File: src/rtl/seg_display_scan.sv
// seg_display_scan: multiplexed 7-segment scanner with frame snapshot, LZ blanking, DPs and PWM dimming
module seg_display_scan #(
  parameter int NUM_DIGITS = 8,
  parameter int TICK_DIV   = 100000
) (
  input  logic                    clk,
  input  logic                    reset,
  input  logic [4*NUM_DIGITS-1:0] number,
  input  logic [NUM_DIGITS-1:0]   dp_mask,
  input  logic [NUM_DIGITS-1:0]   blank_mask,
  input  logic                    lz_suppress,
  input  logic [3:0]              brightness,
  input  logic                    enable,
  output logic [NUM_DIGITS-1:0]   anodes,
  output logic [7:0]              cathodes,
  output logic                    frame_start
);
  localparam int PW = $clog2(TICK_DIV);
  localparam int IW = NUM_DIGITS > 1 ? $clog2(NUM_DIGITS) : 1;
  localparam logic [6:0] SEG [16] = '{
    7'b0000001, 7'b1001111, 7'b0010010, 7'b0000110,
    7'b1001100, 7'b0100100, 7'b0100000, 7'b0001111,
    7'b0000000, 7'b0000100, 7'b0001000, 7'b1100000,
    7'b0110001, 7'b1000010, 7'b0110000, 7'b0111000};
  logic [PW-1:0]           r_presc, w_presc_n;
  logic [IW-1:0]           r_idx, w_idx_n;
  logic [3:0]              r_pwm, w_pwm_n, r_bright, w_bright_n, w_nib;
  logic [4*NUM_DIGITS-1:0] r_num, w_num_n;
  logic [NUM_DIGITS-1:0]   r_dp, w_dp_n, r_blank, w_blank_n, w_lead;
  logic                    r_lz, w_lz_n, r_load_pending;
  logic                    w_wrap, w_last, w_snap, w_dark, w_run;
  // Outputs are registered from the next-state values so each output cycle reflects the frame it belongs to
  assign w_wrap     = !r_load_pending && r_presc == PW'(TICK_DIV - 1);
  assign w_last     = r_idx == IW'(NUM_DIGITS - 1);
  assign w_snap     = r_load_pending || (w_wrap && w_last);
  assign w_presc_n  = (r_load_pending || w_wrap) ? '0 : r_presc + 1'b1;
  assign w_idx_n    = (r_load_pending || (w_wrap && w_last)) ? '0 : w_wrap ? r_idx + 1'b1 : r_idx;
  assign w_pwm_n    = r_pwm + 4'd1;
  assign w_num_n    = w_snap ? number      : r_num;
  assign w_dp_n     = w_snap ? dp_mask     : r_dp;
  assign w_blank_n  = w_snap ? blank_mask  : r_blank;
  assign w_lz_n     = w_snap ? lz_suppress : r_lz;
  assign w_bright_n = w_snap ? brightness  : r_bright;
  assign w_nib      = w_num_n[w_idx_n*4 +: 4];
  always_comb begin
    w_run  = 1'b1;
    w_lead = '0;
    for (int i = NUM_DIGITS - 1; i >= 0; i--) begin
      w_run     = w_run && (w_num_n[4*i +: 4] == 4'd0);
      w_lead[i] = w_run;
    end
  end
  assign w_dark = !enable || w_blank_n[w_idx_n] || (w_pwm_n > w_bright_n) ||
                  (w_lz_n && w_idx_n != '0 && w_lead[w_idx_n]);
  always_ff @(posedge clk or posedge reset) begin
    if (reset) begin
      r_presc        <= '0;
      r_idx          <= '0;
      r_pwm          <= '0;
      r_num          <= '0;
      r_dp           <= '0;
      r_blank        <= '0;
      r_lz           <= 1'b0;
      r_bright       <= '0;
      r_load_pending <= 1'b1;
      anodes         <= '1;
      cathodes       <= 8'hFF;
      frame_start    <= 1'b0;
    end else begin
      r_presc        <= w_presc_n;
      r_idx          <= w_idx_n;
      r_pwm          <= w_pwm_n;
      r_num          <= w_num_n;
      r_dp           <= w_dp_n;
      r_blank        <= w_blank_n;
      r_lz           <= w_lz_n;
      r_bright       <= w_bright_n;
      r_load_pending <= 1'b0;
      anodes         <= w_dark ? '1 : ~(NUM_DIGITS'(1) << w_idx_n);
      cathodes       <= w_dark ? 8'hFF : {SEG[w_nib], ~w_dp_n[w_idx_n]};
      frame_start    <= w_snap;
    end
  end
endmodule

File: config.mk
export PLATFORM = ihp-sg13g2
export DESIGN_NAME = seg_display_scan
export DESIGN_NICKNAME = d
export VERILOG_FILES = /design/src/rtl/seg_display_scan.sv
export SDC_FILE = /design/constraint.sdc
export NUM_CORES = 1
export LEC_CHECK = 0
export BUFFER_PORTS_ARGS = -buffer_cell sg13g2_buf_2
export CAP_MARGIN = 20
export CORE_ASPECT_RATIO = 1.25
export CORE_MARGIN = 22
export CORE_UTILIZATION = 30
export CTS_CLUSTER_SIZE = 4
export DETAILED_ROUTE_END_ITERATION = 10
export GPL_ROUTABILITY_DRIVEN = 0
export PLACE_DENSITY = 0.52
export SYNTH_ARGS = -nofsm -noshare
export SYNTH_HDL_FRONTEND = slang
export SYNTH_SLANG_ARGS = --single-unit
File: constraint.sdc
create_clock -name clk -period 3 [get_ports clk]
set_input_delay 0.15 -clock clk [delete_from_list [all_inputs] [get_ports clk]]
set_output_delay 0.15 -clock clk [all_outputs]
set_load 0.005 [all_outputs]
# Yosys cells after proc, flatten, opt, wreduce, memory -nomap -nowiden
# Memory sizes are Yosys's and may differ from the RTL's.
# Index checks and enable logic that the tools add are counted.
# classes
bitwise_logic	3
eq_ne	2
mux	18
magnitude_cmp	3
shift	2
addsub	3
reduce_logical	27
# ops
operator	count
zero test 4 bit	8
two-way mux 32 bit	1
two-way mux 8 bit	4
variable part select 32 x 6 -> 4 bit	1
adder 17 x 1 -> 17 bit (second input constant)	1
equality test 17 bit (second input constant)	1
two-way mux 17 bit	1
two-way mux 7 bit	2
logical AND 1 bit	11
binary-select mux 1 bit (select 3 bit)	3
inverter 8 bit	1
left shift 1 x 3 -> 8 bit (first input constant)	1
two-way mux 3 bit	2
>= comparator 5 bit (second input constant)	1
logical OR 1 bit	5
inverter 4 -> 5 bit	1
adder 4 x 1 -> 4 bit (second input constant)	1
> comparator 4 bit	1
< comparator 3 x 4 -> 1 bit (second input constant)	1
two-way mux 1 bit	4
two-way mux 4 bit	1
adder 3 x 1 -> 3 bit (second input constant)	1
equality test 3 bit (second input constant)	1
nonzero test 3 bit	1
other kinds (2)	3
# word_totals
out_inout_bits	17
input_bits	56
mem_bits_ro	112
register_bits	95
n_memories	1
wordCells	71
# mem_list
memory	words	width	read_ports	rd_ports_with_merged_regs	wr	line	text
(no name shown)	16	7	1	0	0	80	cathodes <= w_dark ? 8'hFF : {SEG[w_nib], ~w_dp_n[w_idx_n]};

# Longest topological paths before layout
# Gate-level depths: netlist (run 1).
# depth
word_depth	18
ltp_mapped	16

# Worst setup path before layout (run 1)
# No wires, ideal clock.
# synth_path
kind	flip-flop to flip-flop
from	reg r_presc[0]
to	reg cathodes[4]
setup_slack_ns	0.854
path_stages_with_launch	15
n_path_buf	3
arrival_time_ns	2.016
t_required_ns	2.871
path_cell_list	dfrbpq_1 > nand4_1 > or4_1 > buf_4 > nor3_2 > nor2_2 > inv_8 > buf_16 > mux2_2 > a221oi_1 > a21o_1 > buf_1 > or3_1 > a21oi_1 > nor3_1
# synth_between
elab_chain_cells	18
word_cells_on_any_way	42
classes_between	1 x order compare; 1 x eq/ne; 1 x shift; 13 x mux; 1 x bitwise; 24 x reduce/logical; 1 x memory
# synth_lines
element	line	text
start, declared	25	logic [PW-1:0] r_presc, w_presc_n;
start signal, assigned	70	r_presc <= w_presc_n;
equality test 17 bit *	33	assign w_wrap = !r_load_pending && r_presc == PW'(TICK_DIV - 1);
logical AND 1 bit *	33	
logical AND 1 bit *	35	assign w_snap = r_load_pending || (w_wrap && w_last);
logical OR 1 bit *	35	
two-way mux 32 bit *	39	assign w_num_n = w_snap ? number : r_num;
named net w_num_n[27]	28	logic [4*NUM_DIGITS-1:0] r_num, w_num_n;
parallel branches: the longest is 12 deep, another holds memory read (16 x 7 bit)	n/a	
two-way mux 8 bit *	80	
end signal, assigned	80	
end, declared	15	output logic [7:0] cathodes,
# Mark *: on every way through the listed nets, which the timed path passes. The select of a mux whose other input is x is not followed.

# Worst setup path in the final report (run 1)
# layout_path
from	reg r_presc[0]
to	reg cathodes[6]
# layout_between
word_cells_on_any_way	42
classes_between	1 x order compare; 1 x eq/ne; 1 x shift; 13 x mux; 1 x bitwise; 24 x reduce/logical; 1 x memory
# layout_lines
element	line
equality test 17 bit *	33
logical AND 1 bit *	33
logical AND 1 bit *	35
logical OR 1 bit *	35
two-way mux 32 bit *	39
named net w_num_n[9]	28
parallel branches: the longest is 8 deep, another holds memory read (16 x 7 bit)	n/a
two-way mux 8 bit *	80
# Marks and branches as above.

==> out/qor.csv, run 1 <==
metric,value,unit
outcome,"complete, but fails checks",
failing checks,fanout limit,
share of the synthesized area in the top cell type,52.1,%
Place WS,0.259,ns
n_taps,0,
hold_buf cts,0,
post-route cell area,10300,um^2
cell taking the most area after synthesis,dfrbpq_1,
Metal2 Wirelength,9560,um
Mapped Nets,530,
diodes inserted,0,
cells after synthesis,474,
Initial Utilization,30.7,%
area grow syn2layout,15.1,%
CP startpoint kind,flip-flop,
Power per Cell Area,313,nW/um^2
Post-CTS Resized,0,
Least-Margin Pin Slew,0.380,ns
dpl cells,560,
Peak VDD IR,3290,uV
FF-to-FF Start,r_presc[0]$_DFF_PP0_,
crit path kind,flip-flop to flip-flop,
TritonCTS clock tree,done,
CTS max path bufs,2,
critical path required time,3.17,ns
"count leader, synth",dfrbpq_1,
Detail Route Antenna Nets,0,
CP max stage delay,0.37,ns
Main synth FF type,dfrbpq_1,
Hold WS,0.0465,ns
Finished Core Util,35.3,%
max-fanout violation count,1,
clock-pin slew on the worst setup and hold paths,0.03,ns
setup TNS,0,ns
register area share after synthesis,52.1,%
drc violations,0,
post-layout min period,2.77,ns
Final Hold Vio Count,0,
post-route setup slack,0.229,ns
Die Ht,237,um
RSZ-0062 raised after global routing,false,
CP Max Fanout,8,
vias in the first global route,3974,
IO Pins,73,
vias per cell,6.63,
Syn. warnings,1,
launch point of the critical path,r_presc[0]$_DFF_PP0_,
clk_skew,0.0176,ns
global-route wire length before repair,28100,um
vias post-DR,3832,
Syn Std Cell Area,8930,um^2
synthesized area per cell,18.8,um^2
die area,47000,um^2
postcts setup bufs,0,
"Clk Latency, worst-skew pair",0.30,ns
final slew viol count,0,
"Distinct cells, synth",40,
placed instance area,9520,um^2
PortBufs,72,
"Net count, final",635,
final setup fails,0,
TritonCTS Buffers,17,
Root Buffer,buf_8,
"Slowest-stage cell, CP",or4_1,
Overflow after GRT,0,
Rows,50,
drt pass-1 iters,4,
H-tree levels,4,
die width,198,um
Fillers,1868,
share of cells above drive strength 1,18.5,%
core area,29100,um^2
Seq cells post-synth,95,
endpoint type of the worst setup path,flip-flop,
Hold Crit Class,input port to flip-flop,
hold path startpoint,number[21],
post-detail-place hpwl,14900,um
"critical path, cell by cell","nand4_1, or4_1, nor3_2, nor2_2, inv_8, buf_2, buf_1, mux2_1, a221oi_1, a22oi_1, buf_1, nand2b_2, o21ai_1, a221oi_1",
Static Leak,1230,nW
post-DR wirelength/cell,31.9,um
routed wire length,18400,um
Post-synth top cells,"95 x dfrbpq_1, 56 x mux2_1, 35 x inv_1",
Metal3 wire len,8440,um
max_slew headroom,84.9,%
Critical Path AT,2.94,ns
pin count of the biggest net entering global routing,17,
initial antenna violation count,0,
Max Clk Rate,361,MHz
DR WL Metal4,436,um
number of DRC markers in iteration 0,170,
"top cells by area, synth","dfrbpq_1 52%, mux2_1 11%, a221oi_1 2.4%",
Overall Power,3.22,mW
Max Cap Violations,0,
final cell count without fillers,578,
Final period util,92.4,%
Sink Count,95,
Tot GR Track Use,5.34,%
==> worst max-delay path, delay by kind of cell, from the launching register on <==
kind                   cells  cell delay (ns)
and+or+nand+nor            5             1.07
AOI/OAI and AO/OA          4             0.58
buffers and inverters      4             0.55
DFF                        1             0.23
muxes                      1             0.22
==> registers in the layout, summed over array words and instances, names as in the netlist, 3 cells and up <==
name and count:
anodes 8, cathodes 8, r_blank 8, r_bright 4, r_dp 8, r_idx 3, r_num 32, r_presc 17
r_pwm 4
==> logic make-up (layout without fill, tap and decap cells) <==
| kind of cell | count (synthesis) | in the layout | synth area share (%) |
|---|---|---|---|
| DFF | 95 | 95 | 52.1 |
| other | 1 | 1 | 0.0813 |
| xor gates and xnor gates | 22 | 22 | 3.58 |
| and+or+nand+nor | 156 | 156 | 16.1 |
| buffers and inverters | 68 | 172 | 6.87 |
| AOI/OAI and AO/OA | 70 | 70 | 8.51 |
| muxes | 62 | 62 | 12.7 |
==> metal layers <==
metal   part of all wire [%]  GRT usage, %
Metal5                     0             0
Metal4                   2.4             0
Metal3                    46          8.48
Metal2                    52          13.5
==> power by group <==
group | internal (mW) | switching (mW)
Clock | 0.799 | 0.380
Sequential | 1.79 | 0.0284
Combinational | 0.108 | 0.110
Total | 2.70 | 0.518
==> path summary, 6_finish.rpt <==
check,end,cells after the start,slack (ns)
min in group asynchronous,r_num[29]$_DFF_PP0_,2,0.15
hold / removal,r_num[21]$_DFF_PP0_,2,0.05
setup / recovery,cathodes[6]$_DFF_PP1_,14,0.23
max in group asynchronous,anodes[7]$_DFF_PP1_,5,2.13
hold reg to reg,r_num[7]$_DFF_PP0_,2,0.31
setup reg to reg,cathodes[6]$_DFF_PP1_,14,0.23
==> cell type report <==
cell class	instances	area, um^2	share of cell area, %
inverter	36	209	2.03
sequential	95	4650	45.3
timing repair buffer	118	994	9.68
clock buffer	17	749	7.29
multi-input combinational	310	3650	35.6
tie	1	7.26	0.0706
clock inverter	1	5.44	0.0530
==> layout by cell type (no fill, tap or decap) <==
| cell | netlist | layout |
|---|---|---|
| nand4_1 | 8 | 8 |
| mux2_1 | 56 | 56 |
| a221oi_1 | 15 | 15 |
| a21oi_2 | 1 | 1 |
| nor2b_2 | 1 | 1 |
| nor2_1 | 29 | 29 |
| a21o_1 | 5 | 5 |
| nand3_1 | 10 | 10 |
| dfrbpq_1 | 95 | 95 |
| inv_8 | 1 | 1 |
| nor3_2 | 1 | 1 |
| a22oi_1 | 11 | 11 |
| or2_1 | 7 | 7 |
| tiehi | 1 | 1 |
| nor4_1 | 19 | 19 |
| or3_1 | 2 | 2 |
| buf_8 | 3 | 1 |
| mux2_2 | 6 | 6 |
| xor2_1 | 11 | 11 |
| nand3b_1 | 2 | 2 |
| nor3_1 | 15 | 15 |
| or2_2 | 1 | 1 |
| buf_2 | 6 | 76 |
| nor2_2 | 1 | 1 |
| xnor2_1 | 11 | 11 |
| or4_1 | 3 | 3 |
| and4_1 | 1 | 1 |
| nand2b_2 | 1 | 1 |
| buf_1 | 16 | 42 |
| nand2_1 | 25 | 25 |
| nand2b_1 | 10 | 10 |
| buf_16 | 2 | 16 |
| nor2b_1 | 8 | 8 |
| a21oi_1 | 22 | 22 |
| and2_1 | 10 | 10 |
| inv_1 | 35 | 36 |
| and3_1 | 1 | 1 |
| o21ai_1 | 16 | 16 |
| nor4_2 | 1 | 1 |
(Power assumes the default switching activity.)
==> inputs of run 2 (changes only) <==
--- a/config.mk
+++ b/config.mk
@@ -5,6 +5,7 @@
 export SDC_FILE = /design/constraint.sdc
 export NUM_CORES = 1
 export LEC_CHECK = 0
+export ABC_AREA = 1
 export BUFFER_PORTS_ARGS = -buffer_cell sg13g2_buf_2
 export CAP_MARGIN = 20
 export CORE_ASPECT_RATIO = 1.25
==> out/qor.csv, run 2 <==
metric,value,unit,change
"Net count, final",771,,was 635
CP Max Fanout,8,,unchanged
Max Cap Violations,0,,unchanged
Cell Int Power,2.68,mW,was 2.70 mW
Hold Crit Class,input port to flip-flop,,unchanged
clk_skew,0.00315,ns,was 0.0176 ns
R2R setup slack,0.53,ns,was 0.23 ns
Final Hold Vio Count,0,,unchanged
CTS max path bufs,2,,unchanged
postcts setup bufs,0,,unchanged
Least-Margin Pin Slew,0.339,ns,was 0.380 ns
final setup fails,0,,unchanged
TritonCTS clock tree,done,,unchanged
Tot GR Track Use,5.57,%,was 5.34%
Comb pwr share,7.0,%,was 6.8%
Die Ht,238,um,was 237 um
endpoint type of the worst setup path,flip-flop,,unchanged
max_slew headroom,86.5,%,was 84.9%
CP startpoint kind,flip-flop,,unchanged
Finished Core Util,34.9,%,was 35.3%
"count leader, synth",nand2_1,,was dfrbpq_1
Initial Utilization,30.2,%,was 30.7%
"critical path, cell by cell","nand2_1, nor2_1, nand2_1, nor3_2, nand3_1, nand2_2, nand2_2, buf_1, nand2_1, nand2_1, nor2_1, nand2_1, nand2_1, nand2_1, nor2_1, nor2_1, nor2b_1, nand2_2, nand2_2, buf_2, nor3_1",,"was nand4_1, or4_1, nor3_2, nor2_2, inv_8, buf_2, buf_1, mux2_1, a221oi_1, a22oi_1, buf_1, nand2b_2, o21ai_1, a221oi_1"
Post-synth top cells,"149 x nand2_1, 95 x dfrbpq_1, 69 x inv_1",,"was 95 x dfrbpq_1, 56 x mux2_1, 35 x inv_1"
number of DRC markers in iteration 0,187,,was 170
n_taps,0,,unchanged
Static Leak,1250,nW,was 1230 nW
"Distinct cells, synth",30,,was 40
"delay-heaviest family, CP",simple AND/OR/NAND/NOR gates,,unchanged
post-layout min period,2.47,ns,was 2.77 ns
"leading cell type in the layout, fill and taps excluded",nand2_1,,was dfrbpq_1
post-DR wirelength/cell,26.6,um,was 31.9 um
TritonCTS Buffers,17,,unchanged
Power per Cell Area,309,nW/um^2,was 313 nW/um^2
"Slowest-stage cell, CP",dfrbpq_1,,was or4_1
"top cells by area, synth","dfrbpq_1 52%, nand2_1 12%, nor2_1 4.8%",,"was dfrbpq_1 52%, mux2_1 11%, a221oi_1 2.4%"
"commonest non-fill, non-tap cells in the layout","149 x nand2_1, 95 x dfrbpq_1, 73 x buf_2",,"was 95 x dfrbpq_1, 76 x buf_2, 56 x mux2_1"
max-fanout violation count,1,,unchanged
sw frac,16.4,%,was 16.1%
vias in the first global route,4365,,was 3974
"most used cell, CP",nand2_1,,
Top reg by flops,r_num,,unchanged
critical path required time,3.18,ns,was 3.17 ns
pin count of the biggest net entering global routing,17,,unchanged
routed wire length,19000,um,was 18400 um
final slew viol count,0,,unchanged
register share of total power,56.3,%,was 56.6%
Peak VDD IR,14600,uV,was 3290 uV
Fillers,1995,,was 1868
Main synth FF type,dfrbpq_1,,unchanged
Overflow after GRT,0,,unchanged
max FFs per register,32,,unchanged
initial antenna violation count,0,,unchanged
register area share after synthesis,51.7,%,was 52.1%
Critical Path AT,2.65,ns,was 2.94 ns
xor/xnor share of the synthesized area,0.322,%,was 3.58%
area grow syn2layout,15.3,%,was 15.1%
Root Buffer,buf_8,,unchanged
RSZ-0062 raised after global routing,false,,unchanged
synthesized area per cell,15.0,um^2,was 18.8 um^2
core area,29800,um^2,was 29100 um^2
"Clk Latency, worst-skew pair",0.30,ns,about the same
die width,199,um,was 198 um
CP max stage delay,0.23,ns,was 0.37 ns
crit path kind,flip-flop to flip-flop,,unchanged
Max Clk Rate,405,MHz,was 361 MHz
mux cell area share after synthesis,1.61,%,was 12.7%
IO Pins,73,,unchanged
drc violations,0,,unchanged
drt pass-1 iters,4,,unchanged
Syn Std Cell Area,9010,um^2,was 8930 um^2
setup TNS,0,ns,unchanged
fraction of the mapped netlist area in compound gates,4.13,%,was 8.51%
Sink Count,95,,unchanged
PortBufs,72,,unchanged
die area,47300,um^2,was 47000 um^2
failing checks,fanout limit,,unchanged
diodes inserted,0,,unchanged
Syn. warnings,1,,unchanged
Post-CTS Resized,0,,unchanged
clock network fraction of design power,36.7,%,was 36.6%
largest family of logic cells by synthesized area,simple AND/OR/NAND/NOR gates,,unchanged
post-detail-place hpwl,15200,um,was 14900 um
Largest regs,"r_num x32, r_presc x17",,unchanged
simple-gate share of the synthesized area,33.7,%,was 16.1%
Final period util,82.3,%,was 92.4%
Rows,51,,was 50
cell taking the most area after synthesis,dfrbpq_1,,unchanged
Worst Path Buf+Inv,2,,was 4
vias per cell,5.78,,was 6.63
cells after synthesis,599,,was 474
clock-pin slew on the worst setup and hold paths,0.03,ns,about the same
Mapped Nets,655,,was 530
hold_buf cts,0,,unchanged
vias post-DR,4130,,was 3832
share of cells above drive strength 1,18.9,%,was 18.5%
Detail Route Antenna Nets,0,,unchanged
H-tree levels,4,,unchanged
share of the synthesized area in the top cell type,51.7,%,was 52.1%
sw power,0.527,mW,was 0.518 mW
Seq cells post-synth,95,,unchanged
outcome,"complete, but fails checks",,unchanged
global-route wire length before repair,29700,um,was 28100 um
[run 2: cell families (layout without fill, tap and decap cells)]
kind of cell / after synthesis / after routing
buffers and inverters: 92 / 207
flip-flops: 95 / 95
XOR/XNOR: 2 / 2
other: 1 / 1
multiplexers: 8 / 8
AND/OR/NAND/NOR: 362 / 362
AO/OA/AOI/OAI: 39 / 39
[run 2: path summary, 6_finish.rpt]
| check | depth (start not counted) | from | to |
|---|---|---|---|
| setup reg to reg | 21 | r_load_pending$_DFF_PP1_ | cathodes[1]$_DFF_PP1_ |
| hold reg to reg | 1 | r_presc[0]$_DFF_PP0_ | r_presc[0]$_DFF_PP0_ |
| hold / removal | 3 | blank_mask[0] | r_blank[0]$_DFF_PP0_ |
| max in group asynchronous | 6 | reset | anodes[2]$_DFF_PP1_ |
| min in group asynchronous | 2 | reset | r_num[15]$_DFF_PP0_ |
| setup / recovery | 21 | r_load_pending$_DFF_PP1_ | cathodes[1]$_DFF_PP1_ |
[run 2: power groups by stage]
stage,registers [mW],logic [mW],clock network [mW]
2_1_floorplan,1.82,0.153,0
3_3_place_gp,1.82,0.225,0
3_5_place_dp,1.82,0.227,0
4_1_cts,1.81,0.228,1.20
5_1_grt,1.81,0.255,1.25
6_report,1.81,0.225,1.18
[run 2: area by class of cell]
class                   count  area (um^2)  area share (%)
repair buffers            116          991            9.53
flip-flops and latches     95         4650            44.8
clock buffers              17          749            7.21
multi-input cells         411         3580            34.5
inverters                  73          405            3.89
tie cells                   1         7.26          0.0698
clock inverters             1         5.44          0.0524
[run 2: routing by layer]
| metal | vias up | track usage [%] | wire, um |
|---|---|---|---|
| Metal1 | 2182 | - | - |
| Metal5 | - | 0 | 22 |
| Metal2 | 1894 | 14.1 | 10600 |
| Metal4 | 4 | 0 | 159 |
| Metal3 | 50 | 8.70 | 8160 |
[run 2: worst min-delay path: cells and delay by family]
family                 cells  cell delay [ns]
and+or+nand+nor            1             0.04
AOI/OAI and AO/OA          1             0.06
buffers and inverters      1             0.06
[run 2: metrics by stage]
step	setup WS (ns)	hold slack [ns]	cell area [um^2]	std cells	total power [mW]
after detailed placement	0.531	0.272	9640	696	2.05
after floorplan	1.00	0.257	9010	599	1.98
after global routing	0.208	0.0276	10400	714	3.31
final	0.532	0.0432	10400	714	3.21
after global placement	0.548	0.274	9640	696	2.05
after CTS	0.530	0.0137	10400	714	3.24
==> inputs of run 3 (changes only) <==
--- a/config.mk
+++ b/config.mk
@@ -14,7 +14,7 @@
 export CTS_CLUSTER_SIZE = 4
 export DETAILED_ROUTE_END_ITERATION = 10
 export GPL_ROUTABILITY_DRIVEN = 0
-export PLACE_DENSITY = 0.52
+export PLACE_DENSITY = 0.54
 export SYNTH_ARGS = -nofsm -noshare
 export SYNTH_HDL_FRONTEND = slang
 export SYNTH_SLANG_ARGS = --single-unit
==> constraint.sdc (replaced) <==
create_clock -name clk -period 2 [get_ports clk]
set_input_delay 0.1 -clock clk [delete_from_list [all_inputs] [get_ports clk]]
set_output_delay 0.1 -clock clk [all_outputs]
set_load 0.005 [all_outputs]
==> out/qor.csv, run 3 (synthesis gave the netlist of run 2 again) <==
metric,value,unit,change
vias post-DR,4450,,was 4130
Static Leak,1190,nW,was 1250 nW
TritonCTS Buffers,17,,unchanged
endpoint type of the worst setup path,flip-flop,,unchanged
routed wire length,19800,um,was 19000 um
Initial Utilization,30.2,%,unchanged
drt pass-1 iters,4,,unchanged
Top reg by flops,r_num,,unchanged
post-route setup slack,-0.00500,ns,was 0.532 ns
initial antenna violation count,0,,unchanged
RSZ-0062 raised after global routing,true,,was false
outcome,"complete, but fails checks",,unchanged
"Net count, final",892,,was 771
CP startpoint kind,flip-flop,,unchanged
Hold WS,0.0225,ns,was 0.0432 ns
CTS max path bufs,2,,unchanged
max-fanout violation count,1,,unchanged
diodes inserted,0,,unchanged
Largest regs,"r_num x32, r_presc x17",,unchanged
"Clk Latency, worst-skew pair",0.30,ns,about the same
global-route wire length before repair,30500,um,was 29700 um
share of cells above drive strength 1,25.5,%,was 18.9%
Die Ht,238,um,unchanged
Peak VDD IR,17200,uV,was 14600 uV
vias in the first global route,4660,,was 4365
clock-pin slew on the worst setup and hold paths,0.03,ns,about the same
Sink Count,95,,unchanged
post-DR wirelength/cell,23.7,um,was 26.6 um
critical path required time,2.16,ns,was 3.18 ns
Max Cap Violations,0,,unchanged
post-layout min period,2.01,ns,was 2.47 ns
vias per cell,5.33,,was 5.78
Rows,51,,unchanged
pin count of the biggest net entering global routing,17,,unchanged
number of DRC markers in iteration 0,209,,was 187
IO Pins,73,,unchanged
"leading cell type in the layout, fill and taps excluded",nand2_1,,unchanged
Critical Path AT,2.17,ns,was 2.65 ns
Tot GR Track Use,5.76,%,was 5.57%
Detail Route Antenna Nets,0,,unchanged
Finished Core Util,39.7,%,was 34.9%
clk_skew,0.0125,ns,was 0.00315 ns
area grow syn2layout,31.1,%,was 15.3%
drc violations,0,,unchanged
Overflow after GRT,0,,unchanged
die area,47300,um^2,unchanged
Overall Power,4.91,mW,was 3.21 mW
"commonest non-fill, non-tap cells in the layout","127 x nand2_1, 120 x buf_1, 91 x dfrbpq_1",,"was 149 x nand2_1, 95 x dfrbpq_1, 73 x buf_2"
die width,199,um,unchanged
final slew viol count,0,,unchanged
final setup fails,1,,was 0
CP Max Fanout,7,,was 8
core area,29800,um^2,unchanged
Power per Cell Area,415,nW/um^2,was 309 nW/um^2
n_taps,0,,unchanged
crit path kind,flip-flop to flip-flop,,unchanged
Hold Crit Class,input port to flip-flop,,unchanged
max_slew headroom,90.0,%,was 86.5%
Least-Margin Pin Slew,0.250,ns,was 0.339 ns
failing checks,"fanout limit, setup timing",,was fanout limit
Final period util,100,%,was 82.3%
max FFs per register,32,,unchanged
Max Clk Rate,499,MHz,was 405 MHz
TritonCTS clock tree,done,,unchanged
Final Hold Vio Count,0,,unchanged
PortBufs,72,,unchanged
post-detail-place hpwl,16000,um,was 15200 um
Root Buffer,buf_8,,unchanged
H-tree levels,4,,unchanged
run 3: cell count changes in the layout (fill, tap and decap cells not counted), moves of 4 or more:
cell	delta
dfrbpq_1	-4
nor2_2	+10
nor2b_2	+4
nand2_2	+22
nor2b_1	-4
buf_8	+11
nand2_1	-22
buf_1	+78
dlygate4sd3_1	+11
buf_2	+17
dfrbpq_2	+4
nor2_1	-10
run 3: cell type report:
class	count	area, um^2
clock inverter	1	5.44
sequential	95	4660
fill	1934	18000
clock buffer	17	749
tie	1	7.26
inverter	73	410
multi-input combinational	411	3740
timing repair buffer	237	2240
run 3: path summary, 6_finish.rpt:
check	from	endpoint	slack (ns)	depth (start not counted)
setup / recovery	r_presc[0]$_DFF_PP0_	cathodes[7]$_DFF_PP1_	-0.005	20
hold / removal	dp_mask[0]	r_dp[0]$_DFF_PP0_	0.02	2
setup reg to reg	r_presc[0]$_DFF_PP0_	cathodes[7]$_DFF_PP1_	-0.005	20
hold reg to reg	r_pwm[0]$_DFF_PP0_	r_pwm[0]$_DFF_PP0_	0.30	1
max in group asynchronous	reset	anodes[1]$_DFF_PP1_	1.26	5
min in group asynchronous	reset	r_num[27]$_DFF_PP0_	0.35	3
run 3: critical path, stage by stage (launching register included):
cell and delay (ns):
dfrbpq_1 0.19, nand2_2 0.06, nor2b_2 0.07, nand2_2 0.06, nor3_2 0.13, nand4_1 0.12
buf_2 0.12, nand2_2 0.05, buf_8 0.09, buf_2 0.09, a21oi_2 0.08, buf_8 0.11
buf_2 0.10, nand2_1 0.06, nor2_2 0.05, inv_1 0.03, nand2_1 0.13, nand2_2 0.06
nand2_1 0.07, nor2b_2 0.11, nor3_2 0.09
run 3: through the flow:
| step | setup TNS (ns) | instances | worst slack, ns | instance area [um^2] |
|---|---|---|---|---|
| floorplan | 0 | 599 | 0.0539 | 9010 |
| global placement | -1.10 | 796 | -0.117 | 10500 |
| detailed placement | -1.35 | 796 | -0.129 | 10500 |
| CTS | -0.00441 | 821 | -0.00441 | 11500 |
| global route | -2.56 | 835 | -0.182 | 11800 |
| finish | -0.00500 | 835 | -0.00500 | 11800 |
run 3: power by group:
group / switching (mW) / internal, mW
registers: 0.0214 / 2.69
logic: 0.233 / 0.201
clock network: 0.562 / 1.20
total: 0.816 / 4.09
run 3: layer usage:
metal,part of all wire [%],wire length [um],track usage [%],up-vias
Metal1,-,-,-,2427
Metal4,2.3,464,0,0
Metal2,56,11100,14.9,1965
Metal3,41,8210,8.77,58
Metal5,0,0,0,-
run 3: timing repair:
action,in CTS,in global routing
hold buffers,6,5
hold endpoints to repair,6,5
pin swaps,6,25
resized for setup,10,50
setup endpoints to repair,16,18
setup buffers,1,10
